File: config.mk
export PLATFORM = asap7
export DESIGN_NAME = multiplexer_pipe_n
export DESIGN_NICKNAME = d
export VERILOG_FILES = /design/src/rtl/multiplexer_pipe_n.sv
export SDC_FILE = /design/constraint.sdc
export NUM_CORES = 1
export LEC_CHECK = 0
export BUFFER_PORTS_ARGS = -buffer_cell BUFx2_ASAP7_75t_R
export CAP_MARGIN = 5
export CORE_ASPECT_RATIO = 0.8
export CORE_MARGIN = 1
export CORE_UTILIZATION = 41
export CORNER = WC
export DETAILED_ROUTE_END_ITERATION = 8
export PLACE_DENSITY = 0.82
export REMOVE_ABC_BUFFERS = 1
export SYNTH_ARGS = -nofsm -noshare
export SYNTH_HDL_FRONTEND = slang
export SYNTH_SLANG_ARGS = --single-unit
File: constraint.sdc
# times in ps, capacitances in fF
create_clock -name i_clk -period 320 [get_ports i_clk]
set_clock_uncertainty 15 [all_clocks]
set_input_delay 16 -clock i_clk [delete_from_list [all_inputs] [get_ports i_clk]]
set_output_delay 16 -clock i_clk [all_outputs]
set_load 5 [all_outputs]
File: src/rtl/multiplexer_pipe_n.sv
// Registered N-input operand selector with valid/ready handshake, flush and illegal-select flag.
// Optional saturating illegal-select counter on ERR_COUNT when MUX_SEL_ERR_CNT_EN is defined.
module multiplexer_pipe_n #(
    parameter int unsigned       WIDTH       = 32,
    parameter int unsigned       NUM_IN      = 5,
    parameter int unsigned       SEL_W       = 3,
    parameter logic [WIDTH-1:0]  DEFAULT_VAL = '0,
    parameter int unsigned       ERR_CNT_W   = 8
) (
    input  logic                    i_clk,
    input  logic                    i_reset,
    input  logic [NUM_IN*WIDTH-1:0] i_in_bus,
    input  logic [SEL_W-1:0]        i_select,
    input  logic                    i_in_valid,
    output logic                    o_in_ready,
    input  logic                    i_flush,
    output logic [WIDTH-1:0]        o_out,
    output logic                    o_out_valid,
    input  logic                    i_out_ready,
    output logic                    o_sel_err
`ifdef MUX_SEL_ERR_CNT_EN
    ,
    output logic [ERR_CNT_W-1:0]    o_err_count
`endif
);

    typedef enum logic [0:0] {StEmpty, StFull} state_e;

    state_e           r_state;
    logic [WIDTH-1:0] r_out;
    logic             r_sel_err;

    logic [WIDTH-1:0] w_sel_data;
    logic             w_illegal;
    logic             w_accept;

    // Codes NUM_IN .. 2**SEL_W-1 fall through to DEFAULT_VAL, so the result is never X.
    always_comb begin
        w_sel_data = DEFAULT_VAL;
        for (int unsigned k = 0; k < NUM_IN; k++) begin
            if (32'(i_select) == k) begin
                w_sel_data = i_in_bus[k*WIDTH +: WIDTH];
            end
        end
    end

    assign w_illegal   = (32'(i_select) >= NUM_IN);
    assign o_in_ready  = !i_flush && ((r_state == StEmpty) || i_out_ready);
    assign w_accept    = i_in_valid && o_in_ready;

    always_ff @(posedge i_clk) begin
        if (i_reset) begin
            r_state   <= StEmpty;
            r_out     <= '0;
            r_sel_err <= 1'b0;
        end else if (i_flush) begin
            r_state   <= StEmpty;
            r_sel_err <= 1'b0;
        end else if (w_accept) begin
            r_state   <= StFull;
            r_out     <= w_sel_data;
            r_sel_err <= w_illegal;
        end else if ((r_state == StFull) && i_out_ready) begin
            r_state   <= StEmpty;
        end
    end

    assign o_out       = r_out;
    assign o_out_valid = (r_state == StFull);
    assign o_sel_err   = r_sel_err;

`ifdef MUX_SEL_ERR_CNT_EN
    logic [ERR_CNT_W-1:0] r_err_count;

    // Not cleared by flush; w_accept already excludes flush cycles.
    always_ff @(posedge i_clk) begin
        if (i_reset) begin
            r_err_count <= '0;
        end else if (w_accept && w_illegal && (r_err_count != {ERR_CNT_W{1'b1}})) begin
            r_err_count <= r_err_count + 1'b1;
        end
    end

    assign o_err_count = r_err_count;
`endif

endmodule

## Word-level counts from Yosys, hierarchy flattened

Index checks and enable logic that the tools add are counted.

| storage, ports and cells | value |
|---|---|
| register bits after elaboration | 34 |
| input bits | 168 |
| output and inout port bits | 35 |
| logic and storage cells | 26 |

| operators by class | value |
|---|---|
| magnitude comparators | 1 |
| eq/ne operators | 4 |
| multiplexer cells | 7 |
| bitwise logic cells | 2 |
| reduce and logical (&&, ||, !) cells | 9 |

Operators with widths:

| operator | count |
|---|---|
| two-way mux 32 bit | 5 |
| == test 3 x 2 -> 1 bit (second input constant) | 2 |
| == test 3 x 1 -> 1 bit (second input constant) | 1 |
| == test 3 bit (second input constant) | 1 |
| greater-or-equal comparator 3 bit (second input constant) | 1 |
| logical AND 1 bit | 3 |
| logical NOT 3 bit | 1 |
| two-way mux 1 bit | 2 |
| NOT 1 bit | 2 |
| AND reduction 2 bit | 1 |
| nonzero test 2 bit | 1 |
| OR reduction 2 bit | 1 |
| logical NOT 1 bit | 1 |
| logical OR 1 bit | 1 |

## Logic depth before layout (Yosys ltp)

Gate-level depths: netlist of run 1.

| depth | value |
|---|---|
| depth in word-level cells | 6 |
| mapped depth | 6 |
| gate-level depth less buffers | 4 |

## Worst setup path after synthesis of run 1

OpenSTA, ideal clock, no wires.

| path | value |
|---|---|
| kind | register -> register |
| start point | reg r_state (netlist: o_out_valid) |
| end point | reg r_out[19] (netlist: o_out[19]) |
| setup time | 28.2 ps |
| arrival | 299.9 ps |
| data required time | 276.8 ps |
| setup slack | -23.1 ps |
| stages on the path, launching flop included | 7 |
| path buffers | 2 |
| period minus slack after synthesis | 343.1 ps |
| cells stage by stage | DFFHQNx1 NOR2x1 OR3x1 BUFx6f BUFx3 AOI21x1 OA21x2 |

| between the ends | value |
|---|---|
| longest elaborated chain between the ends | 5 |

Ends and longest elaborated chain:

| what | line | RTL |
|---|---|---|
| start, declared | 29 | `state_e r_state;` |
| start signal, assigned | 53 | `r_state <= StEmpty;` |
| start signal, assigned | 57 | `r_state <= StEmpty;` |
| start signal, assigned | 60 | `r_state <= StFull;` |
| NOT 1 bit | 48 | `assign o_in_ready = !i_flush && ((r_state == StEmpty) \|\| i_out_ready);` |
| logical OR 1 bit | 48 |  |
| logical AND 1 bit | 48 |  |
| logical AND 1 bit | 49 | `assign w_accept = i_in_valid && o_in_ready;` |
| AND reduction 2 bit (no line) | n/a |  |
| end signal, assigned | 61 | `r_out <= w_sel_data;` |
| end, declared | 30 | `logic [WIDTH-1:0] r_out;` |

No other way between the ends.
A chain may end at the register's enable or synchronous reset.

## Worst setup path in the final report of run 1

| path | value |
|---|---|
| start point | reg r_state (netlist: o_out_valid) |
| end point | reg r_out[25] (netlist: o_out[25]) |

Same word-level chain as after synthesis.

==> summary.md, run 1 <==
| Metric | Value |
|---|---|
| Final worst-path cycle share | `109%` |
| Routability congestion estimate | `between 0.5 and 0.6` |
| Final antenna-violating net count | `0` |
| Clock Sink Count | `34` |
| Critical R2R Launch | `o_out_valid$_SDFFE_PP0P_` |
| CP cell instances | `NOR2x1, OR3x2, BUFx6f, BUFx12f, OR3x1, OA21x2` |
| Worst Tran Pin Value | `around 140 ps` |
| First-pass GRT wire length | `roughly 2.3 mm` |
| Unrepaired setup endpoints after global routing | `yes` |
| Largest net degree at the start of global routing | `56` |
| Most frequent cells in the layout | `251 x BUFx2, 42 x AND4x1, 35 x INVx1, 35 x AND2x2` |
| Clock latency on the worst-skew pair | `78 ps` |
| Bufs and invs on worst path | `2` |
| Mean routed wirelength per cell | `2.14 um` |
| CP max FO | `8` |
| Wire length on M3 | `roughly 660 um` |
| Dpl cells | `between 600 and 700` |
| Dpl cell area | `between 50 and 60 um^2` |
| Fillers | `approximately 530` |
| Final min period | `between 300 and 400 ps` |
| Worst Path Required | `379 ps` |
| Synthesis-to-layout area growth | `49.3%` |
| Crit-path max cell delay | `between 80 and 90 ps` |
| DRT M2 WL | `about 460 um` |
| CTS tree | `done` |
| Die Footprint | `147 um^2` |
| Drt total wl | `between 1 and 1.5 mm` |
| Hold Path Sink | `o_out[20]$_SDFFE_PP0P_` |
| Core ar. | `roughly 100 um^2` |
| M4 wire len | `~230 um` |
| Maxcap violations | `0` |
| Fmax | `~2900 MHz` |
| Setup TNS | `-807 ps` |
| Reg clk slew, reported paths | `around 33 ps` |
| Cell Area, Synth | `41.8 um^2` |
| Worst Reg-to-Reg Cells | `6` |
| Rel. slew slack | `a little under three fifths` |
| Chip width | `~13 um` |
| Final Max Tran Viols | `0` |
| IO Port Bufs | `slightly above 200` |
| Violations in the final reports | `setup timing` |
| FF+latch count, synth | `34` |
| Reg-to-Reg End | `o_out[25]$_SDFFE_PP0P_` |
| Hold Crit Class | `in -> reg` |
| Crit Path Category | `reg -> reg` |
| Fin. Hold Viols | `0` |
| Place WS | `-25.4 ps` |
| Proportion of netlist area held by the largest area contributor | `between 20% and 30%` |
| Fin util | `around 62%` |
| Int Pwr | `0.204 mW` |
| Cells after Synth | `~390` |
| Critical Path End Type | `flop` |
| Startpoint types | `flop` |
| TritonCTS Buffers | `5` |
| Complex-gate fraction of the synthesized area | `around a third` |
| Critical path's slowest cell | `DFFHQNx1` |
| Num rows | `33` |
| Clock share of power | `around a fifth` |
| WHS Path Cells | `4` |
| Design Area, Final | `~62 um^2` |
| Synth warn | `1` |
| Status | `complete, but fails checks` |
| DRT iter0 DRCs | `56` |
| Initial DRT Pass Iterations | `3` |
| Share of layout cells above drive strength 1 | `a little under three fifths` |
| Initial Util | `41.8%` |
| Pleak | `797 nW` |
| VDD IR-drop max | `about 2.8 mV` |
| Worst R2R Setup Slack | `-27 ps` |
| Vias | `4836` |
| Die Height | `around 11 um` |
| Post-DP HPWL | `approximately 1.0 mm` |
| Sequential share of the synthesized area | `23.7%` |
| Residual DRC | `0` |
| Post-synthesis simple-gate area fraction | `between 30% and 40%` |
| Synth top area cells | `DFFHQNx1 24%, AND4x1 10%, AO32x1 8.9%` |
| Io pins | `slightly above 200` |
| CTS max path bufs | `2` |
| Gr ovfl total | `0` |
| Sw Ratio | `32.1%` |
| Psw | `0.0971 mW` |
| CTS root buf | `BUFx4` |
| Commonest non-fill, non-tap cell in the layout | `BUFx2` |
| Pwr/cell area | `4840 nW/um^2` |
| Adder-Cell Fraction of Synth Area | `0%` |
| Nets | `787` |
| Hold_sp | `i_in_bus[52]` |
| Ant. Diodes | `0` |
| Vias in the first global route | `around 4800` |
| H-Tree Depth | `2` |
| Xor and xnor area share after synthesis | `0%` |
| CP top delay family | `simple AND/OR/NAND/NOR gates` |
| Final worst-path setup slack | `-27.5 ps` |
| Combinational cell fraction of total power | `between 40% and 50%` |
| Netlist cell types | `18` |
| Aggregate global-route resource usage | `around an eighth` |
| Avg Inst Size Synth | `0.109 um^2` |
| Main combinational cell family by area after synthesis | `compound AO/OA/AOI/OAI gates` |
| Setup Viol. Count Final | `33` |
| Non-Filler Instances | `roughly 680` |
| Yosys top cell by area | `DFFHQNx1` |
| Crit path arrival time | `around 410 ps` |
| Sequential Power Share | `roughly 37%` |
| DR vias/cell | `between 7 and 8` |
## worst max-delay path by stage
stage	start	to	cells after the start
2_1_floorplan	o_out_valid$_SDFFE_PP0P_	o_sel_err$_SDFFE_PP0P_	4
3_3_place_gp	o_out_valid$_SDFFE_PP0P_	o_out[14]$_SDFFE_PP0P_	5
3_5_place_dp	o_out_valid$_SDFFE_PP0P_	o_out[12]$_SDFFE_PP0P_	5
4_1_cts	o_out_valid$_SDFFE_PP0P_	o_out[5]$_SDFFE_PP0P_	6
5_1_grt	o_out_valid$_SDFFE_PP0P_	o_out[3]$_SDFFE_PP0P_	6
6_report	o_out_valid$_SDFFE_PP0P_	o_out[25]$_SDFFE_PP0P_	6
## cell type report
type | instances | area (um^2) | share of cell area (%)
Clock buffer | 6 | 0.627 | 1.00
Inverter | 38 | 1.72 | 2.75
Multi-Input combinational cell | 269 | 26.7 | 42.8
Sequential cell | 34 | 9.91 | 15.9
Tap cell | 66 | 1.92 | 3.08
Timing Repair Buffer | 271 | 21.5 | 34.5
## cells in the mapped netlist, drive strengths merged
cell type	n
AO32	32
OR3	32
INV	38
BUF	44
AND2	35
OA21	34
AND4	42
OA31	1
NOR3	1
AND3	22
NOR2	6
AOI21	32
AO21	32
DFFHQN	34
## through the flow
| stage | total power, mW | hold WS [ps] |
|---|---|---|
| final | 0.302 | 11.5 |
| after CTS | 0.300 | 10.6 |
| after global placement | 0.233 | 46.4 |
| after detailed placement | 0.234 | 46.5 |
| after floorplan | 0.182 | 14.0 |
| after global routing | 0.312 | 8.51 |
## timing repair
item,in CTS,in global routing
cloned,3,1
resized for setup,13,7
setup buffers,3,1
pin swaps,2,0
hold endpoints to repair,34,0
hold buffers,38,0
setup endpoints to repair,33,34
## tightest hold or removal path, stage by stage
cell    delay (ps)
BUFx2           23
AO21x1          28
AO32x1          28
OA21x2          35
## power groups by stage
stage	combinational, mW	clock, mW	sequential [mW]
finish	0.130	0.0593	0.112
global route	0.136	0.0631	0.113
CTS	0.129	0.0593	0.112
detailed placement	0.118	0	0.116
global placement	0.117	0	0.116
floorplan	0.0667	0	0.115
## registers in the layout (all words and copies together), names as in the netlist
signal,count
o_sel_err,1
o_out,32
o_out_valid,1
## logic make-up after synthesis
| kind of cell | Yosys count |
|---|---|
| AOI/OAI and AO/OA | 131 |
| and+or+nand+nor | 138 |
| buffers and inverters | 82 |
| DFF | 34 |
## layer usage
metal	vias up	global-route usage, %	part of all wire (%)
M7	-	0	0
M6	0	0	0
M5	2	5.50	7.6
M4	101	5.73	16
M3	465	23.4	45
M2	2395	23.9	31
M1	1873	-	-
Note: power is estimated with default switching activity, not from simulation.
==> inputs of run 2 (changes only) <==
--- a/config.mk
+++ b/config.mk
@@ -9,11 +9,12 @@
 export CAP_MARGIN = 5
 export CORE_ASPECT_RATIO = 0.8
 export CORE_MARGIN = 1
-export CORE_UTILIZATION = 41
+export CORE_UTILIZATION = 46
 export CORNER = WC
 export DETAILED_ROUTE_END_ITERATION = 8
-export PLACE_DENSITY = 0.82
+export PLACE_DENSITY = 0.87
 export REMOVE_ABC_BUFFERS = 1
 export SYNTH_ARGS = -nofsm -noshare
 export SYNTH_HDL_FRONTEND = slang
 export SYNTH_SLANG_ARGS = --single-unit
+export TNS_END_PERCENT = 50
==> constraint.sdc (replaced) <==
# times in ps, capacitances in fF
create_clock -name i_clk -period 350 [get_ports i_clk]
set_clock_uncertainty 15 [all_clocks]
set_input_delay 17.5 -clock i_clk [delete_from_list [all_inputs] [get_ports i_clk]]
set_output_delay 17.5 -clock i_clk [all_outputs]
set_load 5 [all_outputs]
==> run 2 against run 1 <==
Against the previous run:
- the run still ends with setup timing unresolved
- cell area fell by 3.9%
- count of clock-buffer cells in the layout is 1 higher
- first-iteration DRC count increased by 48%
- flip-flop and latch count unchanged
- combinational power fell by 13%
- power decreased by 14%
- global-route usage increased by 0.24 points
- die area is 9.1% lower
- via count is essentially flat
- clock power decreased by 25%
- critical endpoint is now o_out[20]$_SDFFE_PP0P_
==> summary.md, run 2 (same netlist as run 1, synthesis figures left out) <==
| Metric | Value |
|---|---|
| Design Area, Final | `between 60 and 70 um^2` |
| Post-DP HPWL | `roughly 1000 um` |
| Chip width | `between 10 and 15 um` |
| Critical Path End Type | `flop` |
| Maxcap violations | `0` |
| Die Footprint | `between 100 and 150 um^2` |
| Mean routed wirelength per cell | `~2.0 um` |
| Clock latency on the worst-skew pair | `between 70 and 80 ps` |
| Dpl cell area | `approximately 57 um^2` |
| Fillers | `between 400 and 500` |
| Worst R2R Setup Slack | `-3 ps` |
| Initial Util | `47.2%` |
| Clock Sink Count | `34` |
| Pwr/cell area | `approximately 4300 nW/um^2` |
| Fmax | `roughly 2800 MHz` |
| M4 wire len | `between 200 and 250 um` |
| H-Tree Depth | `2` |
| DRT M2 WL | `between 400 and 500 um` |
| Pleak | `747 nW` |
| Wire length on M3 | `615 um` |
| Commonest non-fill, non-tap cell in the layout | `BUFx2` |
| CTS max path bufs | `2` |
| Largest net degree at the start of global routing | `41` |
| Share of layout cells above drive strength 1 | `between 50% and 60%` |
| Final Max Tran Viols | `0` |
| Most frequent cells in the layout | `252 x BUFx2, 42 x AND4x1, 35 x INVx1, 35 x AND2x2` |
| Final worst-path cycle share | `101%` |
| Crit Path Category | `reg -> reg` |
| Final min period | `about 350 ps` |
| Aggregate global-route resource usage | `between 10% and 20%` |
| Ant. Diodes | `0` |
| Fin. Hold Viols | `0` |
| First-pass GRT wire length | `2.13 mm` |
| Final worst-path setup slack | `-2.61 ps` |
| Critical R2R Launch | `o_out_valid$_SDFFE_PP0P_` |
| TritonCTS Buffers | `5` |
| CP max FO | `34` |
| Gr ovfl total | `0` |
| IO Port Bufs | `slightly above 200` |
| Worst setup path start | `o_out_valid$_SDFFE_PP0P_` |
| DR vias/cell | `roughly 7.2` |
| Hold_ws | `roughly 11 ps` |
| Crit path arrival time | `between 400 and 500 ps` |
| Setup Viol. Count Final | `3` |
| Num rows | `31` |
| Vias in the first global route | `about 4700` |
| Hold_sp | `i_in_bus[33]` |
| Io pins | `~200` |
| Rel. slew slack | `a little under three fifths` |
| DRT iter0 DRCs | `83` |
| Core ar. | `a little under 90 um^2` |
| Synthesis-to-layout area growth | `43.4%` |
| Initial DRT Pass Iterations | `4` |
| Vias | `slightly below 5000` |
| Final antenna-violating net count | `0` |
| Nets | `just under 800` |
| Reg clk slew, reported paths | `~50 ps` |
| Residual DRC | `0` |
| Status | `complete, but fails checks` |
| Largest register FFs | `32` |
| Routability congestion estimate | `about 0.55` |
| Die Height | `10.5 um` |
| Violations in the final reports | `setup timing` |
| Unrepaired setup endpoints after global routing | `yes` |
| Worst Tran Pin Value | `143 ps` |
| Drt total wl | `1.36 mm` |
| Startpoint types | `flop` |
| Worst Path Required | `approximately 400 ps` |
| Hold Crit Class | `in -> reg` |
| CTS root buf | `BUFx2` |
| CTS tree | `done` |
| VDD IR-drop max | `between 2 and 2.5 mV` |
-- run 2: cell type report --
| class | instances | area [um^2] | share of cell area, % |
|---|---|---|---|
| Clock buffer | 7 | 0.510 | 0.850 |
| Inverter | 38 | 1.72 | 2.87 |
| Multi-Input combinational cell | 269 | 26.7 | 44.5 |
| Sequential cell | 34 | 9.91 | 16.5 |
| Tap cell | 62 | 1.81 | 3.01 |
| Timing Repair Buffer | 257 | 19.3 | 32.2 |
-- run 2: through the flow --
| step | setup TNS, ps | util [%] | total power, mW | std cells | setup slack [ps] |
|---|---|---|---|---|---|
| finish | -2.79 | 67.7 | 0.260 | 667 | -2.61 |
| global route | -137 | 67.7 | 0.268 | 667 | -9.26 |
| CTS | 0 | 67.6 | 0.259 | 666 | 3.39 |
| detailed placement | 0 | 64.0 | 0.212 | 622 | 10.6 |
| global placement | 0 | 64.0 | 0.211 | 622 | 15.0 |
| floorplan | -8485 | - | 0.167 | 341 | -311 |
-- run 2: critical path: stages, from the launching register on --
cell and delay [ps]:
DFFHQNx1 94, NOR2x1 26, OR3x1 60, BUFx10 56, OR3x1 52, OA21x2 37
-- run 2: where the power goes --
| part | internal, mW | total, mW | switching (mW) | leakage (nW) |
|---|---|---|---|---|
| sequential | 0.0978 | 0.102 | 0.00441 | 92.5 |
| clock | 0.0158 | 0.0445 | 0.0288 | 6.60 |
| combinational | 0.0596 | 0.113 | 0.0525 | 648 |
| total | 0.173 | 0.260 | 0.0857 | 747 |
-- run 2: metal layers --
layer / up-vias / share of wire [%] / global-route usage (%)
M1: 1846 / - / -
M2: 2419 / 31 / 25.0
M3: 453 / 45 / 23.4
M4: 115 / 15 / 5.31
M5: 0 / 8.5 / 6.04
M6: 0 / 0 / 0
M7: - / 0 / 0
-- run 2: timing repair --
action,CTS,global route
hold endpoints to repair,34,0
endpoints found under the setup margin,0,31
setup buffers,0,1
resized for setup,0,2
hold buffers,37,0
-- run 2: path summary, 6_finish.rpt --
check                                              end  cells past startpoint
worst max-delay path            o_out[20]$_SDFFE_PP0P_                      5
worst min-delay path             o_out[1]$_SDFFE_PP0P_                      4
worst max register to register  o_out[20]$_SDFFE_PP0P_                      5
worst min register to register   o_out[8]$_SDFFE_PP0P_                      2
==> inputs of run 3 (changes only) <==
--- a/config.mk
+++ b/config.mk
@@ -9,10 +9,10 @@
 export CAP_MARGIN = 5
 export CORE_ASPECT_RATIO = 0.8
 export CORE_MARGIN = 1
-export CORE_UTILIZATION = 46
+export CORE_UTILIZATION = 30
 export CORNER = WC
 export DETAILED_ROUTE_END_ITERATION = 8
-export PLACE_DENSITY = 0.87
+export PLACE_DENSITY = 0.62
 export REMOVE_ABC_BUFFERS = 1
 export SYNTH_ARGS = -nofsm -noshare
 export SYNTH_HDL_FRONTEND = slang
==> run 3 against run 2 <==
Against the previous run:
- the run now ends clean
- hold slack got worse by 1.3 ps
- global-route usage fell by 3.3 points
- power rose by 9.3%
- cell area rose by 1.7%
- fmax rose by 1.0%
- via count fell by 3.6%
- clock power rose by 53%
- core utilization fell by 23 points
- sequential power barely moved
- largest cell class unchanged
==> summary.md, run 3 (same netlist as run 1, synthesis figures left out) <==
| Metric | Value |
|---|---|
| Worst Path Required | `about 410 ps` |
| CP max FO | `32` |
| Pwr/cell area | `around 4600 nW/um^2` |
| Worst setup path start | `o_out_valid$_SDFFE_PP0P_` |
| Post-DP HPWL | `1.08 mm` |
| Aggregate global-route resource usage | `under 10%` |
| Critical path depth | `5` |
| CP cell instances | `NOR2x1, OR3x1, BUFx10, OR3x1, OA21x2` |
| Fmax | `about 2900 MHz` |
| Unrepaired setup endpoints after global routing | `yes` |
| IO Port Bufs | `about 200` |
| Nets | `around 780` |
| H-Tree Depth | `2` |
| Most frequent cells in the layout | `249 x BUFx2, 42 x AND4x1, 35 x INVx1, 35 x AND2x2` |
| Pleak | `between 700 and 800 nW` |
| Crit-path max cell delay | `about 88 ps` |
| Critical R2R Launch | `o_out_valid$_SDFFE_PP0P_` |
| Initial Util | `approximately 31%` |
| VDD IR-drop max | `~1.3 mV` |
| End point of the critical path | `o_out[26]$_SDFFE_PP0P_` |
| Drt total wl | `1.42 mm` |
| Power Total | `0.284 mW` |
| CTS root buf | `BUFx4` |
| Hold Crit Class | `in -> reg` |
| CP top delay family | `simple AND/OR/NAND/NOR gates` |
| DR vias/cell | `between 6 and 7` |
| Clock Sink Count | `34` |
| Crit path arrival time | `about 410 ps` |
| Io pins | `a little over 200` |
| Num rows | `38` |
| Worst Tran Pin Value | `roughly 160 ps` |
| Residual DRC | `0` |
| Maxcap violations | `0` |
| Hold_ws | `~9.6 ps` |
| Commonest non-fill, non-tap cell in the layout | `BUFx2` |
| Status | `completed` |
| Critical path's slowest cell | `DFFHQNx1` |
| Largest net degree at the start of global routing | `35` |
| Chip width | `around 15 um` |
| Largest register FFs | `32` |
| Worst R2R Setup Slack | `a little under 1 ps` |
| DRT iter0 DRCs | `89` |
| Bufs and invs on worst path | `1` |
| Worst Reg-to-Reg Cells | `5` |
| Reg-to-Reg End | `o_out[26]$_SDFFE_PP0P_` |
| Clock latency on the worst-skew pair | `80 ps` |
| CTS max path bufs | `2` |
| Ant. Diodes | `0` |
| Fin. Hold Viols | `0` |
| Die Footprint | `191 um^2` |
| Vias in the first global route | `4687` |
| Final min period | `around 350 ps` |
| Final Max Tran Viols | `0` |
| Reg clk slew, reported paths | `~35 ps` |
| Synthesis-to-layout area growth | `45.9%` |
| Share of layout cells above drive strength 1 | `a little under three fifths` |
| CTS tree | `done` |
| Most frequent CP cell | `OR3x1` |
| Setup Viol. Count Final | `0` |
| First-pass GRT wire length | `approximately 2.2 mm` |
| Core ar. | `~140 um^2` |
| TritonCTS Buffers | `5` |
| Final worst-path cycle share | `between 90% and 100%` |
| Startpoint types | `flop` |
| Mean routed wirelength per cell | `roughly 2.1 um` |
| Initial DRT Pass Iterations | `3` |
| Final antenna-violating net count | `0` |
| Vias | `around 4700` |
| Rel. slew slack | `between 50 and 60%` |
| Routability congestion estimate | `about 0.56` |
| Critical Path End Type | `flop` |
| Crit Path Category | `reg -> reg` |
| Gr ovfl total | `0` |
| Die Height | `12.6 um` |
==> run 3: cell count changes in the layout (fill, tap and decap cells not counted), sizes merged <==
cell  previous run  this run
BUF            264       268
==> run 3: final cells by class <==
class / count / area [um^2]
Sequential cell: 34 / 9.91
Tap cell: 76 / 2.22
Timing Repair Buffer: 260 / 19.6
Multi-Input combinational cell: 269 / 26.7
Fill cell: 732 / 74.1
Clock buffer: 8 / 0.904
Inverter: 38 / 1.72
==> run 3: per-layer routing <==
metal	vias to the layer above	global-route usage, %	wire (um)
M3	369	15.5	574
M6	0	0	0
M7	-	0	0
M1	1853	-	-
M5	2	4.26	107
M4	113	5.23	222
M2	2324	19.0	510
==> run 3: power by group <==
group          internal [mW]  switching, mW
logic                 0.0600         0.0524
registers             0.0982        0.00430
clock network         0.0357         0.0325
==> run 3: through the flow <==
stage | TNS (ps) | instances | area, um^2 | util [%] | setup slack (ps)
global route | -2.60 | 685 | 61.1 | 45.2 | -1.54
finish | 0 | 685 | 61.1 | 45.2 | 0.990
floorplan | -8485 | 341 | 38.3 | - | -311
global placement | 0 | 640 | 57.4 | 42.5 | 14.1
CTS | 0 | 685 | 61.0 | 45.1 | 4.32
detailed placement | 0 | 640 | 57.4 | 42.5 | 10.6
==> run 3: repair_timing <==
action / in CTS / in global routing
endpoints found under the setup margin: 0 / 18
resized for setup: 0 / 2
hold buffers: 37 / 0
endpoints found under the hold margin: 34 / 0
setup buffers: 0 / 0
==> run 3: how the worst min path moves through the flow <==
stage	startpoint	end	slack [ps]	cells past startpoint
after floorplan	i_reset	o_out[0]$_SDFFE_PP0P_	16	2
after global placement	i_in_valid	o_out_valid$_SDFFE_PP0P_	48	2
after detailed placement	i_in_valid	o_out_valid$_SDFFE_PP0P_	48	2
after CTS	i_in_bus[45]	o_out[13]$_SDFFE_PP0P_	8	4
after global routing	i_in_bus[45]	o_out[13]$_SDFFE_PP0P_	6	4
final	i_in_bus[33]	o_out[1]$_SDFFE_PP0P_	10	4
==> run 3: worst register-to-register path, stage by stage (launching register included) <==
cell and delay [ps]:
DFFHQNx1 88, NOR2x1 24, OR3x1 58, BUFx10 52, OR3x1 71, OA21x2 38
